[src/rtl/serial_sub_pkg.sv]
// serial_sub_pkg: shared FSM state encoding and default operand width for the bit-serial subtractor
package serial_sub_pkg;
  typedef enum logic [1:0] {IDLE = 2'd0, RUN = 2'd1, DONE = 2'd2} state_t;
  localparam int DEFAULT_WIDTH = 8;
endpackage

[src/rtl/full_subtractor_bit.sv]
// full_subtractor_bit: 1-bit full subtractor from two half subtractors; ports a, b, bin -> d, bout
module full_subtractor_bit (
  input  logic a,
  input  logic b,
  input  logic bin,
  output logic d,
  output logic bout
);
  logic d1, b1, b2;
  half_subtractor_st u_h1 (.a(a), .b(b), .d(d1), .bout(b1));
  half_subtractor_st u_h2 (.a(d1), .b(bin), .d(d), .bout(b2));
  assign bout = b1 | b2;
endmodule

[src/rtl/half_subtractor_st.sv]
// half_subtractor_st: 1-bit half subtractor; ports a, b -> d = a^b, bout = ~a&b
module half_subtractor_st (
  input  logic a,
  input  logic b,
  output logic d,
  output logic bout
);
  assign d = a ^ b;
  assign bout = ~a & b;
endmodule

[src/rtl/serial_subtractor_ctrl.sv]
// serial_subtractor_ctrl: LSB-first bit-serial a-b with valid/ready on both sides; ports clk, rst, in_valid/in_ready/a_in/b_in, out_valid/out_ready/difference/borrow, busy; SERIAL_SUB_SAT_EN clamps underflowed results to zero
module serial_subtractor_ctrl
  import serial_sub_pkg::*;
#(
  parameter int WIDTH = DEFAULT_WIDTH
) (
  input  logic             clk,
  input  logic             rst,
  input  logic             in_valid,
  output logic             in_ready,
  input  logic [WIDTH-1:0] a_in,
  input  logic [WIDTH-1:0] b_in,
  output logic             out_valid,
  input  logic             out_ready,
  output logic [WIDTH-1:0] difference,
  output logic             borrow,
  output logic             busy
);
  localparam int CNT_W = $clog2(WIDTH);
  state_t state, state_n;
  logic [WIDTH-1:0] a_sr, b_sr, diff_q;
  logic [WIDTH-2:0] res;
  logic [CNT_W-1:0] cnt;
  logic bflop, bor_q, d, bout, last;
  full_subtractor_bit u_fs (.a(a_sr[0]), .b(b_sr[0]), .bin(bflop), .d(d), .bout(bout));
  assign last = (state == RUN) && (cnt == CNT_W'(WIDTH - 1));
  always_comb
    state_n = (state == IDLE) ? (in_valid ? RUN : IDLE) :
              (state == RUN)  ? (last ? DONE : RUN) :
              (out_ready ? IDLE : DONE);
  always_ff @(posedge clk)
    state <= rst ? IDLE : state_n;
  always_ff @(posedge clk) begin
    if (rst) begin
      a_sr <= '0;
      b_sr <= '0;
      res <= '0;
      cnt <= '0;
      bflop <= 1'b0;
      bor_q <= 1'b0;
      diff_q <= '0;
    end else if (state == IDLE && in_valid) begin
      a_sr <= a_in;
      b_sr <= b_in;
      bflop <= 1'b0;
      cnt <= '0;
    end else if (state == RUN) begin
      a_sr <= a_sr >> 1;
      b_sr <= b_sr >> 1;
      bflop <= bout;
      cnt <= cnt + CNT_W'(1);
      res <= (WIDTH - 1)'({d, res} >> 1);
      if (last) begin
        bor_q <= bout;
`ifdef SERIAL_SUB_SAT_EN
        diff_q <= bout ? '0 : {d, res};
`else
        diff_q <= {d, res};
`endif
      end
    end
  end
  assign in_ready = state == IDLE;
  assign out_valid = state == DONE;
  assign busy = state == RUN;
  assign difference = diff_q;
  assign borrow = bor_q;
endmodule

[config.mk]
export PLATFORM = ihp-sg13g2
export DESIGN_NAME = serial_subtractor_ctrl
export DESIGN_NICKNAME = d
export VERILOG_FILES = /design/src/rtl/serial_sub_pkg.sv /design/src/rtl/full_subtractor_bit.sv /design/src/rtl/half_subtractor_st.sv /design/src/rtl/serial_subtractor_ctrl.sv
export SDC_FILE = /design/constraint.sdc
export NUM_CORES = 1
export LEC_CHECK = 0
export ABC_AREA = 1
export ABC_CLOCK_PERIOD_IN_PS = 2700
export BUFFER_PORTS_ARGS = -buffer_cell sg13g2_buf_2
export CAP_MARGIN = 30
export CELL_PAD_IN_SITES_DETAIL_PLACEMENT = 0
export CELL_PAD_IN_SITES_GLOBAL_PLACEMENT = 1
export CORE_UTILIZATION = 47
export CTS_CLUSTER_SIZE = 6
export DETAILED_ROUTE_END_ITERATION = 6
export GPL_TIMING_DRIVEN = 0
export HOLD_SLACK_MARGIN = 0.05
export PLACE_DENSITY = 0.87
export SETUP_SLACK_MARGIN = 0.4
export SYNTH_ARGS = -nofsm -noshare
export SYNTH_HDL_FRONTEND = slang
export SYNTH_HIERARCHICAL = 1
export SYNTH_SLANG_ARGS = --single-unit
[constraint.sdc]
create_clock -name clk -period 2.7 [get_ports clk]
set_clock_uncertainty 0.15 [all_clocks]
set_input_delay 0.54 -clock clk [delete_from_list [all_inputs] [get_ports clk]]
set_output_delay 0.54 -clock clk [all_outputs]
set_load 0.01 [all_outputs]
==> results.tsv, run 1 <==
stage	metric	value	unit
run_status	outcome	completed	
logic_synthesis	Avg Cell Area, Syn	14.4	um2
floorplanning	die width	122	um
floorplanning	Die Height	122	um
setup_path	Reg2Reg Setup Slack	1.41	ns
floorplanning	Initial Utilization	0.495	
logic_synthesis	synth unique cells	20	
power	Switch Pwr	0.000211	W
sta	fin crit period	1.77	ns
cts	cts-stage hold buffer count	0	
sta	Max Fclk	566	MHz
cts	CTS H-tree lvls	3	
setup_path	crit path kind	reg2out	
worst_hold_path	Worst Min Path Start	res[0]	
sta	Final TNS setup	0	ns
placement	I/O Buffers	31	
grt	initial antenna violation count	0	
grt	first-pass GRT wire length	10600	um
cts	Root Driver	buf_4	
sta	final setup vio count	0	
logic_synthesis	Synth Register Bits	38	
power	clock network fraction of total power	0.215	
cts	Clock transition at path regs	0.04	ns
grt	vias in the first global route	1831	
sta	Fin. Hold Viols	0	
finish	final cell utilization of the core	0.602	
floorplanning	I/O pin total	32	
power	Peak VDD IR	2110	uV
sta	WHS	0.140	ns
placement	Placer Congestion	0.472	
setup_path	crit start category	flip-flop	
power	Tot Pwr	0.00118	W
sta	worst rel slew slack	0.874	
setup_path	slowest CP cell	dfrbpq_1	
run	maxcap violations	0	
finish	Layout Nets	359	
cts	Setup Buffers After CTS	0	
setup_path	FF-to-FF Start	state[0]	
routing	DRT Wirelength	6440	um
routing	Metal4 WL	69	um
floorplanning	Rows	22	
sta	Max Slew Vio Count	0	
cts	Worst-Skew Late Latency	0.22	ns
logic_synthesis	Syn Std Cell Area	3570	um2
floorplanning	core area	7220	um2
sta	RSZ-0062 raised after global routing	no	
finish	Finished Layout Cells	339	
setup_path	arrival time at the worst endpoint	1.08	ns
setup_path	Worst Path Required	2.01	ns
cts	post-cts resize count	0	
worst_hold_path	WHS Endpoint	res[0]	
finish	layout overhead on the synthesized area	21.8	%
routing	vias per cell	5.14	
worst_hold_path	hold path cells	2	
cts	Num Clock Sinks	38	
power	Comb pwr share	0.102	
sta	fin crit share	0.654	
floorplanning	Tap Cells	0	
routing	DRC	0	
finish	layout cell share with drive strength beyond 1	0.162	
floorplanning	die area	14900	um2
power	Internal	0.000966	W
sta	max-fanout violation count	0	
worst_hold_path	Worst Hold Class	reg2reg	
power	Net Sw Frac	0.179	
setup_path	FF-to-FF path depth	6	
logic_synthesis	synth warn	6	
setup_path	max incr delay on CP	0.18	ns
cts	CTS tree	built	
logic_synthesis	Seq/Total Area, Yosys	0.521	
grt	largest net degree at the start of global routing	9	
routing	post-route ant nets	0	
routing	via count	1743	
power	Seq pwr share	0.683	
routing	WL Metal3	2800	um
power	Pwr Density	270	nW/um2
setup_path	worst-path fanout max	8	
routing	TritonRoute pass-1 iters	4	
sta	Least-Margin Pin Slew	0.317	ns
logic_synthesis	Mapped Cells	248	
finish	# diodes	0	
placement	dpl cells	328	
routing	Starting DRT DRC Count	61	
grt	total gr overflow	0	
routing	Metal2 wire length	3560	um
setup_path	CP endpoint kind	output port	
setup_path	crit-path cells	buf_8 -> nor2_2 -> buf_2 -> buf_1 -> buf_2	
cts	Clock Path Buffers	2	
grt	gr usage total	0.0646	
setup_path	critical path's most frequent cell	buf_2	
placement	dpl hpwl	5050	um
routing	drt wl/cell	19.0	um
cts	CTS Buf Count	9	
power	Pleak	192	nW
setup_path	r2r endpoint	a_sr[2]	
## cells by family (layout without fill, tap and decap cells)
kind of cell              after synthesis  count (layout)  synth area share
other                                   1              38           0.00203
DFF                                    38              38             0.521
AOI/OAI and AO/OA                      32              32            0.0812
xor gates and xnor gates                2               2           0.00812
buffers and inverters                  34              88            0.0731
and+or+nand+nor                       141             141             0.315
## registers in the layout, summed over array words and instances (netlist names)
name,flops
a_sr,8
b_sr,8
difference,8
res,7
cnt,3
state,2
bflop,1
borrow,1
## layout by cell type, fill, tap and decap left out
| cell | n |
|---|---|
| tiehi | 38 |
| inv_1 | 19 |
| xor2_1 | 2 |
| nand2_1 | 73 |
| nand2b_1 | 2 |
| a21oi_1 | 30 |
| buf_8 | 2 |
| dfrbpq_1 | 38 |
| buf_2 | 34 |
| nor2_1 | 17 |
| nand3_1 | 33 |
| buf_4 | 10 |
| and2_1 | 1 |
| nand2_2 | 4 |
| o21ai_1 | 2 |
| nor2_2 | 1 |
| inv_2 | 4 |
| buf_1 | 19 |
| nor3_1 | 4 |
| nor2b_1 | 6 |
## layout make-up
type                    instances  area, um2
fillers                       418       2870
flip-flops and latches         38       1860
multi-input cells             175       1440
repair buffers                 43        368
tie cells                      38        276
plain buffers                  13        140
clock buffers                   9        131
inverters                      21        122
clock inverters                 2       10.9
## how the worst max path moves through the flow
stage          startpoint  endpoint  slack [ns]  depth (start not counted)
2_1_floorplan    in_valid   a_sr[1]        1.44                          4
6_report         state[0]  in_ready        0.93                          5
5_1_grt          state[0]  in_ready        0.87                          5
3_3_place_gp     in_valid   b_sr[2]        1.21                          5
4_1_cts          state[0]  in_ready        0.93                          5
3_5_place_dp     in_valid   a_sr[2]        1.01                          6
## critical path: cells and delay by family (launching register included)
kind	cells	cell delay, ns
buf+inv	4	0.52
flops	1	0.18
simple gates	1	0.15
## through the flow
stage / area (um2) / setup slack [ns]
5_1_grt: 4350 / 0.871
6_report: 4350 / 0.935
3_5_place_dp: 4210 / 1.01
2_1_floorplan: 3840 / 1.44
4_1_cts: 4350 / 0.927
3_3_place_gp: 4120 / 1.21
## power groups by stage
stage / registers (W) / clock network [W] / logic (W)
after floorplan: 0.000810 / 0 / 0.0000798
after global routing: 0.000805 / 0.000283 / 0.000137
after CTS: 0.000804 / 0.000261 / 0.000120
after global placement: 0.000812 / 0 / 0.000113
after detailed placement: 0.000813 / 0 / 0.000119
final: 0.000804 / 0.000253 / 0.000120
## metal layers
metal	vias up	share of wire	global-route usage
Metal1	965	-	-
Metal2	761	0.55	0.163
Metal3	17	0.44	0.102
Metal4	0	0.011	0
Metal5	-	0	0
## Yosys cell counts
library cell | instances | area [um2]
inv_1 | 17 | 92.5
nor2b_1 | 6 | 54.4
a21oi_1 | 30 | 272
dfrbpq_1 | 38 | 1860
buf_2 | 3 | 27.2
nand3_1 | 33 | 299
nand2_2 | 4 | 43.5
inv_2 | 4 | 29.0
and2_1 | 1 | 9.07
tiehi | 1 | 7.26
nand2b_1 | 2 | 18.1
nor2_1 | 17 | 123
nand2_1 | 73 | 530
buf_4 | 1 | 14.5
nor2_2 | 1 | 10.9
buf_1 | 7 | 50.8
nor3_1 | 4 | 36.3
buf_8 | 2 | 47.2
o21ai_1 | 2 | 18.1
xor2_1 | 2 | 29.0
Note: power is estimated with default switching activity, not from simulation.
==> run 2, diff against run 1 <==
--- a/config.mk
+++ b/config.mk
@@ -6,17 +6,17 @@
 export NUM_CORES = 1
 export LEC_CHECK = 0
 export ABC_AREA = 1
-export ABC_CLOCK_PERIOD_IN_PS = 2700
+export ABC_CLOCK_PERIOD_IN_PS = 1550
 export BUFFER_PORTS_ARGS = -buffer_cell sg13g2_buf_2
 export CAP_MARGIN = 30
 export CELL_PAD_IN_SITES_DETAIL_PLACEMENT = 0
 export CELL_PAD_IN_SITES_GLOBAL_PLACEMENT = 1
-export CORE_UTILIZATION = 47
+export CORE_UTILIZATION = 40
 export CTS_CLUSTER_SIZE = 6
 export DETAILED_ROUTE_END_ITERATION = 6
 export GPL_TIMING_DRIVEN = 0
 export HOLD_SLACK_MARGIN = 0.05
-export PLACE_DENSITY = 0.87
+export PLACE_DENSITY = 0.79
 export SETUP_SLACK_MARGIN = 0.4
 export SYNTH_ARGS = -nofsm -noshare
 export SYNTH_HDL_FRONTEND = slang
==> constraint.sdc (replaced) <==
create_clock -name clk -period 1.55 [get_ports clk]
set_clock_uncertainty 0.15 [all_clocks]
set_input_delay 0.31 -clock clk [delete_from_list [all_inputs] [get_ports clk]]
set_output_delay 0.31 -clock clk [all_outputs]
set_load 0.01 [all_outputs]
==> results.tsv, run 2 (synthesis results as in run 1) <==
stage	metric	value	unit	change
grt	first-pass GRT wire length	11400	um	was 10,600 um
setup_path	arrival time at the worst endpoint	1.21	ns	was 1.08 ns
power	Pleak	247	nW	was 192 nW
floorplanning	Die Height	130	um	was 122 um
finish	commonest non-fill, non-tap cell in the layout	nand2_1		unchanged
setup_path	worst-path fanout max	8		unchanged
routing	Starting DRT DRC Count	86		was 61
floorplanning	die area	16800	um2	was 14,900 um2
sta	fin crit period	1.26	ns	
cts	Clock transition at path regs	0.04	ns	about the same
sta	Fin. Hold Viols	0		unchanged
routing	via count	1845		was 1,743
grt	initial antenna violation count	0		unchanged
setup_path	Worst Path Required	1.50	ns	was 2.01 ns
sta	fin crit share	0.815		
sta	Max Fclk	792	MHz	
placement	Placer Congestion	0.454		was 0.472
setup_path	Buf/Inv on CP	6		was 4
finish	# diodes	0		unchanged
placement	I/O Buffers	31		unchanged
floorplanning	Rows	24		was 22
run_status	outcome	completed		unchanged
placement	dpl cells	328		unchanged
cts	Worst-Skew Late Latency	0.23	ns	was 0.22 ns
routing	drt wl/cell	20.2	um	was 19.0 um
setup_path	crit path kind	reg2reg		was reg2out
worst_hold_path	Worst Hold Class	in2reg		was reg2reg
setup_path	crit start category	flip-flop		unchanged
setup_path	critical path's most frequent cell	buf_8		was buf_2
floorplanning	Tap Cells	0		unchanged
sta	Max Slew Vio Count	0		unchanged
sta	RSZ-0062 raised after global routing	yes		was no
floorplanning	core area	8530	um2	was 7220 um2
finish	Layout Nets	388		was 359
sta	final setup vio count	0		unchanged
sta	Least-Margin Pin Slew	0.233	ns	was 0.317 ns
setup_path	max incr delay on CP	0.18	ns	about the same
floorplanning	Initial Utilization	0.419		was 0.495
routing	DRC	0		unchanged
setup_path	slowest CP cell	dfrbpq_1		unchanged
finish	Finished Layout Cells	368		was 339
cts	CTS Buf Count	9		unchanged
cts	Num Clock Sinks	38		unchanged
sta	worst rel slew slack	0.907		was 0.874
finish	layout overhead on the synthesized area	41.2	%	was 21.8%
run	maxcap violations	0		unchanged
power	Peak VDD IR	3590	uV	was 2110 uV
cts	CTS H-tree lvls	3		unchanged
cts	cts-stage hold buffer count	0		unchanged
sta	max-fanout violation count	0		unchanged
setup_path	crit-path cells	buf_8 -> nor2_2 -> buf_1 -> buf_2 -> buf_8 -> nand2_2 -> buf_8 -> buf_16 -> nand2_1 -> nand2_1 -> a21oi_1		was buf_8 -> nor2_2 -> buf_2 -> buf_1 -> buf_2
placement	dpl hpwl	5150	um	was 5050 um
grt	total gr overflow	0		unchanged
floorplanning	I/O pin total	32		unchanged
cts	Clock Path Buffers	2		unchanged
routing	TritonRoute pass-1 iters	4		unchanged
grt	vias in the first global route	1880		was 1,831
grt	largest net degree at the start of global routing	9		unchanged
routing	DRT Wirelength	7430	um	was 6440 um
cts	Root Driver	buf_4		unchanged
finish	layout cell share with drive strength beyond 1	0.299		was 0.162
finish	commonest cells after routing, fill and taps aside	nand2_1 (56), tiehi (38), buf_2 (37), dfrbpq_1 (37), nand3_1 (33)		was nand2_1 (73), dfrbpq_1 (38), tiehi (38), buf_2 (34), nand3_1 (33)
cts	CTS tree	built		unchanged
power	Pwr Density	433	nW/um2	was 270 nW/um2
setup_path	CP endpoint kind	flip-flop		was output port
routing	vias per cell	5.01		was 5.14
routing	post-route ant nets	0		unchanged
setup_path	cell family with most CP delay	buffers and inverters		unchanged
grt	gr usage total	0.0633		was 0.0646
floorplanning	die width	130	um	was 122 um
sta	Final TNS setup	0	ns	unchanged
## run 2: final timing paths
kind         cells past startpoint       to  slack (ns)  startpoint
max reg2reg                     11  b_sr[4]        0.29    state[0]
min reg2reg                      2   res[1]        0.14      res[1]
min                              3  b_sr[7]        0.11     b_in[7]
max                             11  b_sr[4]        0.29    state[0]
## run 2: metal layers
metal	track usage	routed length [um]	vias up
Metal1	-	-	1028
Metal2	0.163	4210	781
Metal3	0.0977	3030	34
Metal4	0	169	2
Metal5	0	16	-
## run 2: worst min-delay path: stages
cell	delay (ns)
buf_2	0.06
nand2_1	0.04
a21oi_1	0.05
## run 2: through the flow
step / power [W] / hold WS (ns) / setup WS [ns] / utilization / cell area [um2]
3_3_place_gp: 0.00161 / 0.130 / 0.270 / 0.483 / 4120
4_1_cts: 0.00212 / 0.101 / 0.296 / 0.544 / 4640
2_1_floorplan: 0.00155 / 0.119 / 0.518 / - / 3840
3_5_place_dp: 0.00163 / 0.134 / 0.0679 / 0.493 / 4210
5_1_grt: 0.00228 / 0.0880 / 0.217 / 0.591 / 5050
6_report: 0.00218 / 0.111 / 0.287 / 0.591 / 5050
## run 2: layout make-up
type | instances | area (um2)
multi-input cells | 175 | 1580
clock buffers | 9 | 131
tie cells | 38 | 276
inverters | 21 | 142
plain buffers | 13 | 212
clock inverters | 2 | 10.9
repair buffers | 72 | 831
flip-flops and latches | 38 | 1860
fillers | 475 | 3490
## run 2: where the power goes
| part | switching (W) | internal (W) | total, W |
|---|---|---|---|
| Combinational | 0.000169 | 0.000177 | 0.000345 |
| Sequential | 0.0000173 | 0.00138 | 0.00140 |
| Clock | 0.000222 | 0.000216 | 0.000438 |
| Total | 0.000408 | 0.00178 | 0.00218 |
## run 2: what timing repair did
item	4_1_cts	5_1_grt
cloned	0	0
endpoints found under the setup margin	21	30
gates resized for setup	31	53
setup buffers	13	16
pin swaps	2	12
